$ cat src/rtl/rgb_pkg.sv
// Shared definitions for the RGB-to-RGBW converter: FIFO word layout,
// clock-count constants at 96 MHz and the serial-input state encoding.
package rgb_pkg;

   localparam int bnum_valid        = 31;
   localparam int bnum_stream_reset = 30;
   localparam int bnum_g_first      = 23;
   localparam int bnum_g_last       = 16;
   localparam int bnum_r_first      = 15;
   localparam int bnum_r_last       = 8;
   localparam int bnum_b_first      = 7;
   localparam int bnum_b_last       = 0;

   localparam logic [31:0] RESET_WORD = 32'hC000_0000;

   localparam int CLK_MHZ               = 96;
   localparam int BITS_PER_WORD         = 24;
   localparam int COUNTER_MAX_DEF       = 7800;
   localparam int GLITCH_CLKS_DEF       = 10;
   localparam int T1H_THRESH_DEF        = 58;
   localparam int HIGH_MAX_DEF          = 192;
   localparam int STREAM_RESET_CLKS_DEF = 4800;

   typedef enum logic [1:0] {
      S_SYNC,
      S_LOW,
      S_HIGH
   } sin_state_t;

   function automatic logic [31:0] data_word(input logic [23:0] grb);
      logic [31:0] w;
      w = '0;
      w[bnum_valid] = 1'b1;
      w[bnum_g_first:bnum_b_last] = grb;
      return w;
   endfunction

endpackage

$ cat src/rtl/rgb_sin_sync.sv
// Two-flop synchroniser for the asynchronous serial line, plus a delay flop
// that yields registered one-clock rise and fall pulses.
module rgb_sin_sync (
   input  logic clk,
   input  logic rst,
   input  logic in_sig,
   output logic sig_s,
   output logic rise,
   output logic fall
);

   logic meta;
   logic sig_d;

   // NOTE: every flop in a clocked block uses <= so all stages see the
   // pre-edge values and the chain shifts by exactly one stage per clock.
   always_ff @(posedge clk) begin
      if (rst) begin
         meta  <= 1'b0;
         sig_s <= 1'b0;
         sig_d <= 1'b0;
         rise  <= 1'b0;
         fall  <= 1'b0;
      end else begin
         meta  <= in_sig;
         sig_s <= meta;
         sig_d <= sig_s;
         rise  <= sig_s & ~sig_d;
         fall  <= ~sig_s & sig_d;
      end
   end

endmodule

$ cat src/rtl/rgb_sinp.sv
// WS2812B serial decoder: measures high-pulse widths, packs G-R-B bits into
// 24-bit words and writes status+colour words (or stream-reset words) to the FIFO.
module rgb_sinp
   import rgb_pkg::*;
#(
   parameter int COUNTER_MAX       = COUNTER_MAX_DEF,
   parameter int GLITCH_CLKS       = GLITCH_CLKS_DEF,
   parameter int T1H_THRESH        = T1H_THRESH_DEF,
   parameter int HIGH_MAX          = HIGH_MAX_DEF,
   parameter int STREAM_RESET_CLKS = STREAM_RESET_CLKS_DEF
) (
   input  logic        clk,
   input  logic        rst,
   input  logic        in_sig,
   input  logic        in_wr_fifo_full,
   output logic        out_wr_fifo_en,
   output logic [31:0] out_wr_fifo_data,
   output logic        out_overflow,
   output logic        out_frame_err
);

   localparam int CW = $clog2(COUNTER_MAX + 1);
   localparam logic [CW-1:0] CNT_MAX  = CW'(COUNTER_MAX);
   localparam logic [CW-1:0] GL_CNT   = CW'(GLITCH_CLKS);
   localparam logic [CW-1:0] T1_CNT   = CW'(T1H_THRESH);
   localparam logic [CW-1:0] HM_CNT   = CW'(HIGH_MAX);
   localparam logic [CW-1:0] SR_CNT   = CW'(STREAM_RESET_CLKS);
   localparam logic [4:0]    WORD_LEN = 5'(BITS_PER_WORD);

   logic sig_s, rise, fall;

   rgb_sin_sync u_sync (
      .clk    (clk),
      .rst    (rst),
      .in_sig (in_sig),
      .sig_s  (sig_s),
      .rise   (rise),
      .fall   (fall)
   );

   sin_state_t    state_q, state_d;
   logic [CW-1:0] cnt_q, cnt_d;
   logic [CW-1:0] save_q, save_d;
   logic [4:0]    bitcnt_q, bitcnt_d;
   logic [23:0]   shift_q, shift_d;
   logic          rst_word, err_set, wr_due;
   logic [31:0]   wr_word;

   // NOTE: every signal driven here gets a default before any branch, so no
   // path leaves it unassigned and no latch is inferred.
   always_comb begin
      state_d  = state_q;
      save_d   = save_q;
      bitcnt_d = bitcnt_q;
      shift_d  = shift_q;
      rst_word = 1'b0;
      err_set  = 1'b0;

      if (rise || fall)          cnt_d = {{(CW-1){1'b0}}, 1'b1};
      else if (cnt_q == CNT_MAX) cnt_d = cnt_q;
      else                       cnt_d = cnt_q + 1'b1;

      if (bitcnt_q == WORD_LEN) bitcnt_d = '0;

      case (state_q)
         S_SYNC: begin
            if (!sig_s && cnt_q == SR_CNT) begin
               rst_word = 1'b1;
               state_d  = S_LOW;
            end
         end
         S_LOW: begin
            if (cnt_q == SR_CNT) rst_word = 1'b1;
            if (rise) begin
               save_d  = cnt_q;
               state_d = S_HIGH;
            end
         end
         S_HIGH: begin
            if (cnt_q > HM_CNT) begin
               err_set  = 1'b1;
               bitcnt_d = '0;
               shift_d  = '0;
               state_d  = S_SYNC;
            end else if (fall) begin
               state_d = S_LOW;
               // A glitch resumes the low interval it interrupted.
               if (cnt_q < GL_CNT) begin
                  cnt_d = save_q;
               end else begin
                  shift_d  = {shift_q[22:0], (cnt_q >= T1_CNT)};
                  bitcnt_d = bitcnt_q + 5'd1;
               end
            end
         end
         default: state_d = S_SYNC;
      endcase

      if (rst_word) begin
         if (bitcnt_q != '0) err_set = 1'b1;
         bitcnt_d = '0;
         shift_d  = '0;
      end
   end

   assign wr_due  = rst_word | (bitcnt_q == WORD_LEN);
   assign wr_word = rst_word ? RESET_WORD : data_word(shift_q);

   always_ff @(posedge clk) begin
      if (rst) begin
         state_q          <= S_SYNC;
         cnt_q            <= '0;
         save_q           <= '0;
         bitcnt_q         <= '0;
         shift_q          <= '0;
         out_wr_fifo_en   <= 1'b0;
         out_wr_fifo_data <= '0;
         out_overflow     <= 1'b0;
         out_frame_err    <= 1'b0;
      end else begin
         state_q        <= state_d;
         cnt_q          <= cnt_d;
         save_q         <= save_d;
         bitcnt_q       <= bitcnt_d;
         shift_q        <= shift_d;
         out_wr_fifo_en <= wr_due & ~in_wr_fifo_full;
         if (wr_due && !in_wr_fifo_full) out_wr_fifo_data <= wr_word;
         if (wr_due && in_wr_fifo_full)  out_overflow     <= 1'b1;
         if (err_set)                    out_frame_err    <= 1'b1;
      end
   end

endmodule
$ cat config.mk
export PLATFORM = asap7
export DESIGN_NAME = rgb_sinp
export DESIGN_NICKNAME = d
export VERILOG_FILES = /design/src/rtl/rgb_pkg.sv /design/src/rtl/rgb_sin_sync.sv /design/src/rtl/rgb_sinp.sv
export SDC_FILE = /design/constraint.sdc
export NUM_CORES = 1
export LEC_CHECK = 0
export BUFFER_PORTS_ARGS = -buffer_cell BUFx2_ASAP7_75t_R
export CELL_PAD_IN_SITES_DETAIL_PLACEMENT = 1
export CELL_PAD_IN_SITES_GLOBAL_PLACEMENT = 1
export CORE_MARGIN = 1
export CORE_UTILIZATION = 38
export CORNER = TC
export DETAILED_ROUTE_END_ITERATION = 6
export GPL_TIMING_DRIVEN = 0
export PLACE_DENSITY_LB_ADDON = 0.1
export SETUP_SLACK_MARGIN = 20.0
export SKIP_LAST_GASP = 1
export SYNTH_ARGS = -nofsm -noshare
export SYNTH_HDL_FRONTEND = slang
export SYNTH_SLANG_ARGS = --single-unit
$ cat constraint.sdc
# times in ps, capacitances in fF
create_clock -name clk -period 363 [get_ports clk]
set_input_delay 72.6 -clock clk [delete_from_list [all_inputs] [get_ports clk]]
set_output_delay 72.6 -clock clk [all_outputs]
set_load 1 [all_outputs]
* Yosys cells after proc, flatten, opt, wreduce, memory -nomap -nowiden
Cells that the tools add are included.
Word-level totals: bits in registers 97, bits of input ports 4
Operators by class: $add $sub $neg 2, $lt $le $gt $ge 3, equality and inequality tests 9, multiplexer cells 27, bitwise logic cells 7, reduce and logical (&&, ||, !) cells 13
Operators with widths (number):
- $mux W13 | 6
- $mux W24 | 3
- $mux W31 | 1
- $eq A13 B13 Y1 const B | 2
- $mux W5 | 5
- $add A13 B1 Y13 const B | 1
- $ge A13 B6 Y1 const B | 1
- $gt A13 B8 Y1 const B | 1
- $lt A13 B4 Y1 const B | 1
- $mux W2 | 4
- $mux W1 | 6
- $pmux W2 S3 | 1
- $reduce_and A3 Y1 | 2
- $add A5 B1 Y5 const B | 1
- $eq A5 B5 Y1 const B | 1
- $reduce_bool A5 Y1 | 1
- $ne A2 B2 Y1 const B | 2
- $and A1 B1 Y1 | 3
- $logic_and A1 B1 Y1 | 3
- $ne A3 B2 Y1 const B | 1
- $not A1 Y1 | 3
- $eq A2 B1 Y1 const B | 1
- $eq A2 B2 Y1 const B | 1
- $logic_not A1 Y1 | 2
- other kinds (8) | 8

* Depth between registers and ports, before layout
Gate-level depths: netlist (run 1).
word-level depth 7, mapped depth 9

* Cells and area by module
A second synthesis (run 1) with hierarchy kept.
Unflattened totals: cell total of the unflattened synthesis 448, area total of the unflattened synthesis 61.046 um^2
Modules (own cells, without submodules):
- rgb_sinp | times used 1, cells an instance 433, area each 58.787 um^2, sequential area each 25.078 um^2
- rgb_sin_sync | times used 1, cells an instance 15, area each 2.260 um^2, sequential area each 1.458 um^2

* Worst setup path after synthesis (run 1)
OpenSTA, ideal clock, no wires.
path kind register -> register, from register cnt_q[11], to register cnt_q[10], library setup time 17.3 ps, arrival time 275.3 ps, data required time 345.7 ps, path slack 70.4 ps, cell stages (with the launch flop) 8, buffers on the path 1, path through DFFHQNx1 AND5x2 AND5x1 INVx1 OR3x1 BUFx3 OAI22x1 AND2x2
Between the ends: cells in the longest elaborated chain, start to end 7, elaborated cells on any way between the ends 9, those cells by class order compare (2); eq/ne (1); mux (6)
RTL lines:
- from (decl) | RTL line rgb_sinp.sv:42 | logic [CW-1:0] cnt_q, cnt_d;
- from (signal assigned) | RTL line rgb_sinp.sv:122 | cnt_q <= cnt_d;
- branches (longest 6 deep; another with $lt A13 B4 Y1)
- $mux W13 (*) | RTL line rgb_sinp.sv:65 | case (state_q)
Every way passes the cells marked *. A chain may end at the register's enable or synchronous reset.

* Final worst setup path (run 1)
from register cnt_q[0], to register out_wr_fifo_data[5]
Between the ends: cells in the longest elaborated chain, start to end 6, elaborated cells on any way between the ends 8, those cells by class eq/ne (1); mux (4); bitwise (1); reduce/logical (2)
RTL lines:
- $eq A13 B13 Y1 (*) | RTL line rgb_sinp.sv:67, rgb_sinp.sv:73
- $logic_and A1 B1 Y1 | RTL line rgb_sinp.sv:67 | if (!sig_s && cnt_q == SR_CNT) begin
- $mux W1 | RTL line rgb_sinp.sv:67
- $pmux W1 S2 (*) | RTL line rgb_sinp.sv:65
- $or A1 B1 Y1 | RTL line rgb_sinp.sv:106 | assign wr_due = rst_word | (bitcnt_q == WORD_LEN);
- $logic_and A1 B1 Y1 | RTL line rgb_sinp.sv:127 | if (wr_due && !in_wr_fifo_full) out_wr_fifo_data <= wr_word;
- to (signal assigned) | RTL line rgb_sinp.sv:127
- to (decl) | RTL line rgb_sinp.sv:17 | output logic [31:0] out_wr_fifo_data,
Mark *: on every way between the ends. The rest lies on a longest branch, timed or not.

==> results of run 1 <==
-- stage by stage --
stage / utilization (%) / hold WS [ps] / instances / instance area, um2
final: 43.6 / 17.0 / 582 / 68.2
after global routing: 43.6 / 13.0 / 582 / 68.2
after CTS: 43.6 / 13.7 / 582 / 68.2
after detailed placement: 42.3 / 50.1 / 566 / 66.1
after global placement: 42.3 / 49.7 / 566 / 66.1
after floorplan: - / 48.9 / 443 / 61.1
-- registers in the layout, indices dropped and copies added (netlist names) --
register and count:
u_sync.sig_d 1, save_q 13, shift_q 24, bitcnt_q 5
u_sync.meta 1, cnt_q 13, u_sync.sig_s 1, out_overflow 1
u_sync.fall 1, state_q 2, u_sync.rise 1, out_wr_fifo_data 26
out_frame_err 1, out_wr_fifo_en 1
-- power groups by stage --
stage          logic (mW)  clock network [mW]  registers [mW]
2_1_floorplan      0.0186                   0           0.311
3_3_place_gp       0.0217                   0           0.311
3_5_place_dp       0.0219                   0           0.311
4_1_cts            0.0219               0.208           0.298
5_1_grt            0.0230               0.216           0.298
6_report           0.0217               0.204           0.298
-- worst register-to-register path: cells and delay by family (launching register included) --
kind	cells	stage delay (ps)
and+or+nand+nor	4	126
AOI/OAI and AO/OA	2	71
buffers and inverters	1	36
DFF	1	81
-- cell families after synthesis --
kind of cell,count (synthesis),share of synthesized area [%]
and+or+nand+nor,148,25.2
AOI/OAI and AO/OA,96,18.9
buffers and inverters,93,9.89
DFF,91,43.6
xor gates and xnor gates,9,2.42
other,1,0.0718
-- cell type report --
| type | instances | share of cell area, % |
|---|---|---|
| multi-input combinational | 253 | 41.5 |
| sequential | 91 | 38.9 |
| buffer | 36 | 5.18 |
| tap | 92 | 3.94 |
| inverter | 57 | 3.66 |
| timing repair buffer | 31 | 3.32 |
| clock buffer | 13 | 2.63 |
| clock inverter | 3 | 0.428 |
| tie | 6 | 0.385 |
-- metal layers --
metal | track usage (%) | routed length, um | vias to the layer above
M4 | 1.81 | 47 | 29
M7 | 0 | 0 | -
M6 | 0 | 0 | 0
M5 | 2.35 | 32 | 0
M2 | 14.7 | 487 | 2059
M1 | - | - | 1570
M3 | 13.5 | 537 | 87
-- worst paths after layout --
kind,slack [ps],endpoint,cells past startpoint,from
min reg2reg,49,u_sync.sig_s$_SDFF_PP0_,1,u_sync.meta$_SDFF_PP0_
min,17,u_sync.sig_d$_SDFF_PP0_,2,rst
max reg2reg,43,out_wr_fifo_data[5]$_SDFFE_PP0P_,7,cnt_q[0]$_SDFF_PP0_
max,43,out_wr_fifo_data[5]$_SDFFE_PP0P_,7,cnt_q[0]$_SDFF_PP0_
-- synthesized netlist by cell type, drive strengths merged, types with 2 or more instances --
library cell   n  area (um2)
OA211         16        1.87
OR4           30        3.06
AND2          17        1.55
OR5            2       0.233
NOR2          34        4.02
AO32           2       0.233
XNOR2          8        1.30
AO21           6       0.525
AND5           3       0.525
OAI22         30        4.37
BUF           36        3.53
OR3           14        1.25
OR2            6       0.525
DFFHQN        91        26.5
OAI21          6       0.700
INV           57        2.49
AND4           6       0.612
AND3           8       0.831
NAND2         26        2.39
OA21          32        3.27
==> impl_results.md, run 1 <==
* Lkg Pwr at 67.3 nW
* TritonRoute pass-1 iters at 2
* Gr ovfl total at 0
* Drc violations at 0
* Crit path capture type: flop
* Routed vias at 3745
* Setup Skew at 4.67 ps
* Die height at 14.7 um
* Setup Crit Path Kind: reg2reg
* Mapped Area at 60.9 um2
* CTS buffer count at 9
* Placer Congestion at 0.525
* Commonest non-fill, non-tap cell in the layout: DFFHQNx1
* CP top delay family: simple AND/OR/NAND/NOR gates
* Pin count of the biggest net entering global routing at 16
* Routed WL at 1.11 mm
* CTS max path bufs at 2
* Multi-input logic area at 28.3 um2
* Row cnt at 46
* Pwr/cell area at 7690 nW/um2
* Area delta synth->final at 11.9%
* Nets@finish at 489
* Minimum clock period at 320 ps
* Hold Crit Class: in2reg
* Top_reg_cell synth: DFFHQNx1
* Synth async-reset ratio at 0%
* First-pass GRT wire length at 1.82 mm
* Vias per cell at 6.43
* Setup slack after layout at 43.4 ps
* Slew margin rel. at 68.4%
* Syn Area/Cell at 0.139 um2
* Ratio of cells with drive above 1 in the final layout at 38.2%
* Worst path max stage delay at 81 ps
* DRT antenna net count at 0
* GRT Total Usage at 6.63%
* # Post-CTS Setup Buffers at 0
* Status: complete, no violations
* CP arrival at 380 ps
* Worst skew pair latency at 66 ps
* Crit-path slowest cell: DFFHQNx1
* Slew of the pin with the lowest slew margin at 101 ps
* Worst path cell trace: AND4x1 > NAND3x1 > OR3x2 > AOI21x1 > BUFx6f > OA21x2 > NOR2x2
* Fmax at 3130 MHz
* Root buf cell: BUFx4
* Final slew viol count at 0
* Fillers at 969
* Clk network pwr share at 39.0%
* Internal power at 402 uW
* Crit-path max FO at 10
* Initial DRC count at 74
* Initial Utilization at 39.0%
* I/O pins at 39
* Sequential area share after synthesis at 43.6%
* Final Cycle Share at 88.1%
* Htree depth at 3
* Mapped Cells at 438
* CTS resizes at 0
* Routed length per placed instance at 1.90 um
* Area of the core at 156 um2
* Worst vdd ir at 2.39 mV
* Net Sw Frac at 23.3%
* FF/Latch Area at 26.5 um2
* Pre-CTS WS at 47.0 ps
* Hold Buf Count CTS at 0
* Buffers & Inverters on Critical Path at 1
* Final setup fails at 0
* #FFs+latches synth at 91
* Distinct cells, synth at 39
* MaxCap Viol Count at 0
* Seq pwr share at 56.8%
* Critical path startpoint category: flop
* Clk sink count at 91
* Gate power share at 4.1%
* Hold Vio Cnt, Final at 0
* Total Power at 524 uW
* Die width at 14.7 um
* Die area at 215 um2
* Detailed Place HPWL at 802 um
* Unrepaired setup endpoints after global routing: no
* Clock transition at path regs at 29 ps
* Crit path required time at 423 ps
* Vias in the first global route at 3821
* Port Buffer Count at 31
* Most frequent cells in the layout: DFFHQNx1, INVx1, BUFx2
* CTS tree: built
* Synthesis Warnings at 1
* Fin Setup TNS at 0 ps
* Sw Pwr at 122 uW
* Inserted Diodes at 0
No activity file was read; power rests on OpenSTA's default activity.
==> inputs of run 2 (changes only) <==
- clock period: 363 -> 330 ps (I/O delays scaled with it)
==> impl_results.md, run 2 (synthesis results as in run 1) <==
* CTS tree: built (unchanged)
* Final Util at 45.6% (was 43.6%)
* Pin count of the biggest net entering global routing at 16 (unchanged)
* Crit path required time at 391 ps (was 423 ps)
* GRT Total Usage at 6.68% (was 6.63%)
* Routed WL at 1.14 mm (was 1.11 mm)
* Internal power at 445 uW (was 402 uW)
* Multi-input logic area at 28.5 um2 (was 28.3 um2)
* Commonest non-fill, non-tap cell in the layout: DFFHQNx1 (unchanged)
* Final Cycle Share at 91.5% (was 88.1%)
* Clock transition at path regs at 29 ps (about the same)
* Hold slack at 10.4 ps (was 17.0 ps)
* Htree depth at 3 (unchanged)
* Final setup fails at 0 (unchanged)
* Root buf cell: BUFx4 (unchanged)
* Net Sw Frac at 23.3% (about the same)
* Total Power at 580 uW (was 524 uW)
* Largest regs: out_wr_fifo_data (26), shift_q (24) (unchanged)
* Lkg Pwr at 73.8 nW (was 67.3 nW)
* Vias in the first global route at 3859 (was 3821)
* Critical path startpoint category: flop (unchanged)
* First-pass GRT wire length at 1.83 mm (was 1.82 mm)
* Inserted Diodes at 0 (unchanged)
* MaxCap Viol Count at 0 (unchanged)
* Fmax at 3310 MHz (was 3130 MHz)
* Nets@finish at 519 (was 489)
* Seq pwr share at 56.4% (was 56.8%)
* CTS buffer count at 9 (unchanged)
* DRT antenna net count at 0 (unchanged)
* Fillers at 991 (was 969)
* Ratio of cells with drive above 1 in the final layout at 42.9% (was 38.2%)
* TritonRoute pass-1 iters at 2 (unchanged)
* Die width at 14.7 um (unchanged)
* Fin Setup TNS at 0 ps (unchanged)
* Largest Register: out_wr_fifo_data (unchanged)
* Clk network pwr share at 38.8% (was 39.0%)
* CP arrival at 363 ps (was 380 ps)
* Sw Pwr at 135 uW (was 122 uW)
* Row cnt at 46 (unchanged)
* Pwr/cell area at 8150 nW/um2 (was 7690 nW/um2)
* Initial DRC count at 81 (was 74)
* Placed insts at 566 (unchanged)
* Hold Vio Cnt, Final at 0 (unchanged)
* Slew margin rel. at 68.4% (about the same)
* Placer Congestion at 0.525 (unchanged)
* Worst skew pair latency at 66 ps (about the same)
* Area delta synth->final at 17.0% (was 11.9%)
* Unrepaired setup endpoints after global routing: yes (was no)
* Crit-path max FO at 8 (was 10)
* CTS max path bufs at 2 (unchanged)
* Drc violations at 0 (unchanged)
* Slew of the pin with the lowest slew margin at 101 ps (about the same)
* Initial Utilization at 39.0% (unchanged)
* Fin cells at 612 (was 582)
* Port Buffer Count at 31 (unchanged)
* Minimum clock period at 302 ps (was 320 ps)
* Setup Skew at 4.62 ps (was 4.67 ps)
* I/O pins at 39 (unchanged)
* Gr ovfl total at 0 (unchanged)
* Max reg flops at 26 (unchanged)
* Gate power share at 4.8% (was 4.1%)
* Final slew viol count at 0 (unchanged)
* Vias per cell at 6.34 (was 6.43)
* Hold Buf Count CTS at 0 (unchanged)
* Most frequent cells in the layout: DFFHQNx1, INVx1, BUFx2 (unchanged)
* Clk sink count at 91 (unchanged)
* Worst vdd ir at 2.70 mV (was 2.39 mV)
* Crit path capture type: flop (unchanged)
* Setup Crit Path Kind: reg2reg (unchanged)
* Die area at 215 um2 (unchanged)
* Area of the core at 156 um2 (unchanged)
* Routed vias at 3881 (was 3745)
* Die height at 14.7 um (unchanged)
* Hold Crit Class: in2reg (unchanged)
* Routed length per placed instance at 1.86 um (was 1.90 um)
* FF/Latch Area at 26.6 um2 (was 26.5 um2)
* Detailed Place HPWL at 802 um (unchanged)
* Status: complete, no violations (unchanged)
==> run 2: changes by cell type in the layout (fill, tap and decap cells not counted) <==
cell | previous run | this run
NOR3x2 | 0 | 1
OR3x2 | 2 | 3
OR3x1 | 12 | 11
BUFx4f | 2 | 3
BUFx6f | 7 | 11
BUFx3 | 1 | 26
DFFHQNx1 | 91 | 87
DFFHQNx2 | 0 | 4
NOR3x1 | 1 | 0
==> run 2: path summary, 6_finish.rpt <==
check	start	end	slack, ps	cells after the start
min reg2reg	u_sync.meta$_SDFF_PP0_	u_sync.sig_s$_SDFF_PP0_	49	1
min	rst	u_sync.sig_d$_SDFF_PP0_	10	2
max	cnt_q[10]$_SDFF_PP0_	shift_q[17]$_SDFFE_PP0P_	28	8
max reg2reg	cnt_q[10]$_SDFF_PP0_	shift_q[17]$_SDFFE_PP0P_	28	8
==> run 2: what timing repair did <==
action / CTS / global route
pin swaps: 2 / 8
setup buffers: 8 / 20
gates cloned: 0 / 2
setup endpoints to repair: 43 / 48
hold endpoints to repair: 0 / 0
gates resized for setup: 7 / 7
==> run 2: power groups by stage <==
stage / sequential (mW) / combinational, mW / clock [mW]
2_1_floorplan: 0.342 / 0.0204 / 0
3_3_place_gp: 0.342 / 0.0239 / 0
3_5_place_dp: 0.342 / 0.0241 / 0
4_1_cts: 0.328 / 0.0249 / 0.229
5_1_grt: 0.327 / 0.0295 / 0.238
6_report: 0.327 / 0.0280 / 0.225
==> run 2: cell type report <==
cell class	instances	area share [%]
buffer	36	5.03
clock buffer	13	2.52
clock inverter	3	0.409
inverter	57	3.50
multi-input combinational	253	39.9
sequential	91	37.3
tap	92	3.77
tie	6	0.368
timing repair buffer	61	7.14
==> run 2: routing by layer <==
layer	up-vias	track usage, %	wire length [um]
M7	-	0	0
M6	0	0	0
M5	0	2.35	34
M4	33	1.81	52
M3	109	13.7	562
M2	2110	14.6	489
M1	1629	-	-
==> run 2: worst max-delay path: stages, from the launching register on <==
cell,delay (ps)
DFFHQNx1,58
BUFx6f,23
NAND2x1,10
OR4x1,51
OR3x2,49
AND3x2,30
NAND2x2,29
BUFx4f,31
OAI22x1,12
==> run 2: stage by stage <==
stage / setup WS [ps] / area, um2
floorplan: 37.4 / 61.1
global placement: 15.1 / 66.1
detailed placement: 14.0 / 66.1
CTS: 20.2 / 69.1
global route: 20.0 / 71.3
finish: 28.1 / 71.3
==> inputs of run 3 (changes only) <==
- SYNTH_HIERARCHICAL: unset -> 1
- SYNTH_MINIMUM_KEEP_SIZE: unset -> 0
==> impl_results.md, run 3 <==
* MaxCap Viol Count at 0 (unchanged)
* Largest Register: out_wr_fifo_data (unchanged)
* Die area at 215 um2 (about the same)
* TritonRoute pass-1 iters at 3 (was 2)
* Distinct cells, synth at 36 (was 39)
* Clk network pwr share at 35.8% (was 38.8%)
* Commonest non-fill, non-tap cell in the layout: DFFHQNx1 (unchanged)
* Clock transition at path regs at 26 ps (was 29 ps)
* Hold_sp: in_sig (was rst)
* Vias per cell at 6.48 (was 6.34)
* Hold-critical path endpoint: u_sync/meta$_SDFF_PP0_ (was u_sync.sig_d$_SDFF_PP0_)
* #FFs+latches synth at 91 (unchanged)
* R2r endpoint: shift_q[11]$_SDFFE_PP0P_ (was shift_q[17]$_SDFFE_PP0P_)
* Reg2Reg Depth at 8 (unchanged)
* Wire length on M3 at 597 um (was 562 um)
* Top-count cell post-synth: DFFHQNx1 (unchanged)
* Unrepaired setup endpoints after global routing: yes (unchanged)
* Post-synth top cells: DFFHQNx1, INVx1, OR4x1, OR2x2, OAI21x1 (was DFFHQNx1, INVx1, OA21x2, OAI22x1, OR4x1)
* Worst skew pair latency at 65 ps (was 66 ps)
* Fillers at 990 (was 991)
* Area leader, netlist: DFFHQNx1 (unchanged)
* Largest regs: out_wr_fifo_data (26), shift_q (24) (unchanged)
* Routed WL at 1.19 mm (was 1.14 mm)
* Worst path cell trace: BUFx3 > AND5x2 > AND5x2 > OR2x2 > OR4x1 > BUFx6f > BUFx12f > OAI22x1 (was BUFx6f > NAND2x1 > OR4x1 > OR3x2 > AND3x2 > NAND2x2 > BUFx4f > OAI22x1)
* Minimum clock period at 301 ps (was 302 ps)
* Hold Vio Cnt, Final at 0 (unchanged)
* Vias in the first global route at 3887 (was 3859)
* Sequential area share after synthesis at 43.5% (was 43.6%)
* Gate power share at 5.2% (was 4.8%)
* Routed length per placed instance at 1.92 um (was 1.86 um)
* Synth top area cells: DFFHQNx1, OAI22x1, OAI21x1 (was DFFHQNx1, OAI22x1, OA21x2)
* DRT antenna net count at 0 (unchanged)
* Nets@finish at 530 (was 519)
* Initial DRC count at 80 (was 81)
* WHS Path Cells at 2 (unchanged)
* Htree depth at 3 (unchanged)
* Critical path startpoint category: flop (unchanged)
* Crit path required time at 380 ps (was 391 ps)
* Buffers & Inverters on Critical Path at 3 (was 2)
* Status: complete, no violations (unchanged)
* CTS max path bufs at 2 (unchanged)
* Drc violations at 0 (unchanged)
* Die width at 14.7 um (about the same)
* Mapped Area at 61.0 um2 (was 60.9 um2)
* Hold Crit Class: in2reg (unchanged)
* Worst vdd ir at 2.11 mV (was 2.70 mV)
* Syn Area/Cell at 0.136 um2 (was 0.139 um2)
* First-pass GRT wire length at 1.90 mm (was 1.83 mm)
* Total Power at 553 uW (was 580 uW)
* Fmax at 3320 MHz (was 3310 MHz)
* Net Sw Frac at 22.4% (was 23.3%)
* Most frequent cells in the layout: DFFHQNx1, INVx1, BUFx2 (unchanged)
* CTS buffer count at 9 (unchanged)
* Mapped Cells at 448 (was 438)
* M4 WL at 58 um (was 52 um)
* CP arrival at 351 ps (was 363 ps)
* Detailed Place HPWL at 834 um (was 802 um)
* CTS tree: built (unchanged)
* CP top delay family: simple AND/OR/NAND/NOR gates (unchanged)
* Row cnt at 46 (unchanged)
* Clk sink count at 91 (unchanged)
* M2 WL at 504 um (was 489 um)
* Slew margin rel. at 82.0% (was 68.4%)
* Fin Setup TNS at 0 ps (unchanged)
* Final slew viol count at 0 (unchanged)
* Port Buffer Count at 31 (unchanged)
* FF-to-FF setup slack at 29 ps (was 28 ps)
* Crit path capture type: flop (unchanged)
* Lkg Pwr at 76.2 nW (was 73.8 nW)
* Top_reg_cell synth: DFFHQNx1 (unchanged)
* Ratio of cells with drive above 1 in the final layout at 38.9% (was 42.9%)
* Crit-path slowest cell: DFFHQNx1 (unchanged)
* Final setup fails at 0 (unchanged)
* Critical R2R Launch: cnt_q[10]$_SDFF_PP0_ (unchanged)
* Die height at 14.7 um (about the same)
* CP most frequent cell: AND5x2
* Multi-input logic area at 27.8 um2 (was 28.5 um2)
* Placer Congestion at 0.526 (was 0.525)
* Synthesis Warnings at 33 (was 1)
* Slew of the pin with the lowest slew margin at 57.6 ps (was 101 ps)
* Area delta synth->final at 16.3% (was 17.0%)
* Synth async-reset ratio at 0% (unchanged)
* Worst path max stage delay at 53 ps (was 58 ps)
* Area of the core at 157 um2 (was 156 um2)
* Pin count of the biggest net entering global routing at 14 (was 16)
* Synth top area share at 43.5% (was 43.6%)
* FF/Latch Area at 26.6 um2 (about the same)
* Crit-path max FO at 8 (unchanged)
* Max reg flops at 26 (unchanged)
* Sw Pwr at 124 uW (was 135 uW)
* Routed vias at 4027 (was 3881)
* Gr ovfl total at 0 (unchanged)
* GRT Total Usage at 6.92% (was 6.68%)
* Initial Utilization at 38.9% (was 39.0%)
* I/O pins at 39 (unchanged)
* Seq pwr share at 59.0% (was 56.4%)
* Internal power at 429 uW (was 445 uW)
* Pwr/cell area at 7790 nW/um2 (was 8150 nW/um2)
* Root buf cell: BUFx4 (unchanged)
* Inserted Diodes at 0 (unchanged)
* Final Cycle Share at 91.3% (was 91.5%)
* Setup Skew at 4.72 ps (was 4.62 ps)
* Setup Crit Path Kind: reg2reg (unchanged)
* Hold Buf Count CTS at 0 (unchanged)
## run 3: cell types whose count changed after synthesis, moves of 6 or more
cell / before / now
OA21x2: 32 / 8
OAI21x1: 6 / 28
AO32x1: 2 / 14
OAI22x1: 30 / 24
NOR2x1: 16 / 9
NOR2x2: 18 / 2
OR2x2: 6 / 31
## run 3: cells by family after synthesis
kind of cell,Yosys count,synth area share (%)
other,1,0.0717
buffers and inverters,100,11.0
DFF,91,43.5
AOI/OAI and AO/OA,104,21.0
and+or+nand+nor,146,22.9
xor gates and xnor gates,6,1.58
## run 3: routing by layer
metal	track usage (%)	vias up	part of all wire [%]
M3	13.8	99	50
M5	2.31	0	2.6
M2	15.8	2222	42
M7	0	-	0
M6	0	0	0
M4	1.68	31	4.9
M1	-	1675	-
## run 3: power by group through the flow
stage	Sequential [mW]	Clock, mW	Combinational (mW)
global route	0.326	0.212	0.0308
global placement	0.341	0	0.0289
floorplan	0.341	0	0.0246
finish	0.326	0.198	0.0290
detailed placement	0.341	0	0.0291
CTS	0.326	0.202	0.0292
## run 3: cell type report
type / count / share of cell area, %
Multi-Input combinational cell: 256 / 39.1
Tap cell: 92 / 3.78
Inverter: 59 / 3.65
Sequential cell: 91 / 37.4
Buffer: 41 / 5.99
Clock inverter: 1 / 0.103
Clock buffer: 13 / 2.28
Timing Repair Buffer: 62 / 7.33
Tie cell: 6 / 0.370
## run 3: worst max path at each step
stage,startpoint,to,slack [ps],depth (start not counted)
finish,cnt_q[10]$_SDFF_PP0_,shift_q[11]$_SDFFE_PP0P_,29,8
detailed placement,cnt_q[9]$_SDFF_PP0_,shift_q[11]$_SDFFE_PP0P_,13,7
floorplan,cnt_q[9]$_SDFF_PP0_,shift_q[23]$_SDFFE_PP0P_,32,7
global placement,cnt_q[9]$_SDFF_PP0_,shift_q[11]$_SDFFE_PP0P_,13,7
global route,cnt_q[5]$_SDFF_PP0_,shift_q[11]$_SDFFE_PP0P_,18,8
CTS,cnt_q[6]$_SDFF_PP0_,out_wr_fifo_data[0]$_SDFFE_PP0P_,21,7
## run 3: timing repair
item / in CTS / in global routing
pin swaps: 1 / 4
setup buffers: 3 / 26
endpoints found under the setup margin: 21 / 39
gates cloned: 0 / 2
gates resized for setup: 1 / 12
## run 3: per-stage QoR
step                      std cells  instance area (um2)  setup slack [ps]  util, %  hold slack [ps]
final                           621                 71.0              28.7     45.3             16.8
after global routing            621                 71.0              18.3     45.3             11.8
after CTS                       593                 68.2              20.7     43.4             14.5
after detailed placement        576                 66.2              12.8     42.2             49.6
after global placement          576                 66.2              13.4     42.2             49.6
after floorplan                 453                 61.3              32.0        -             47.7
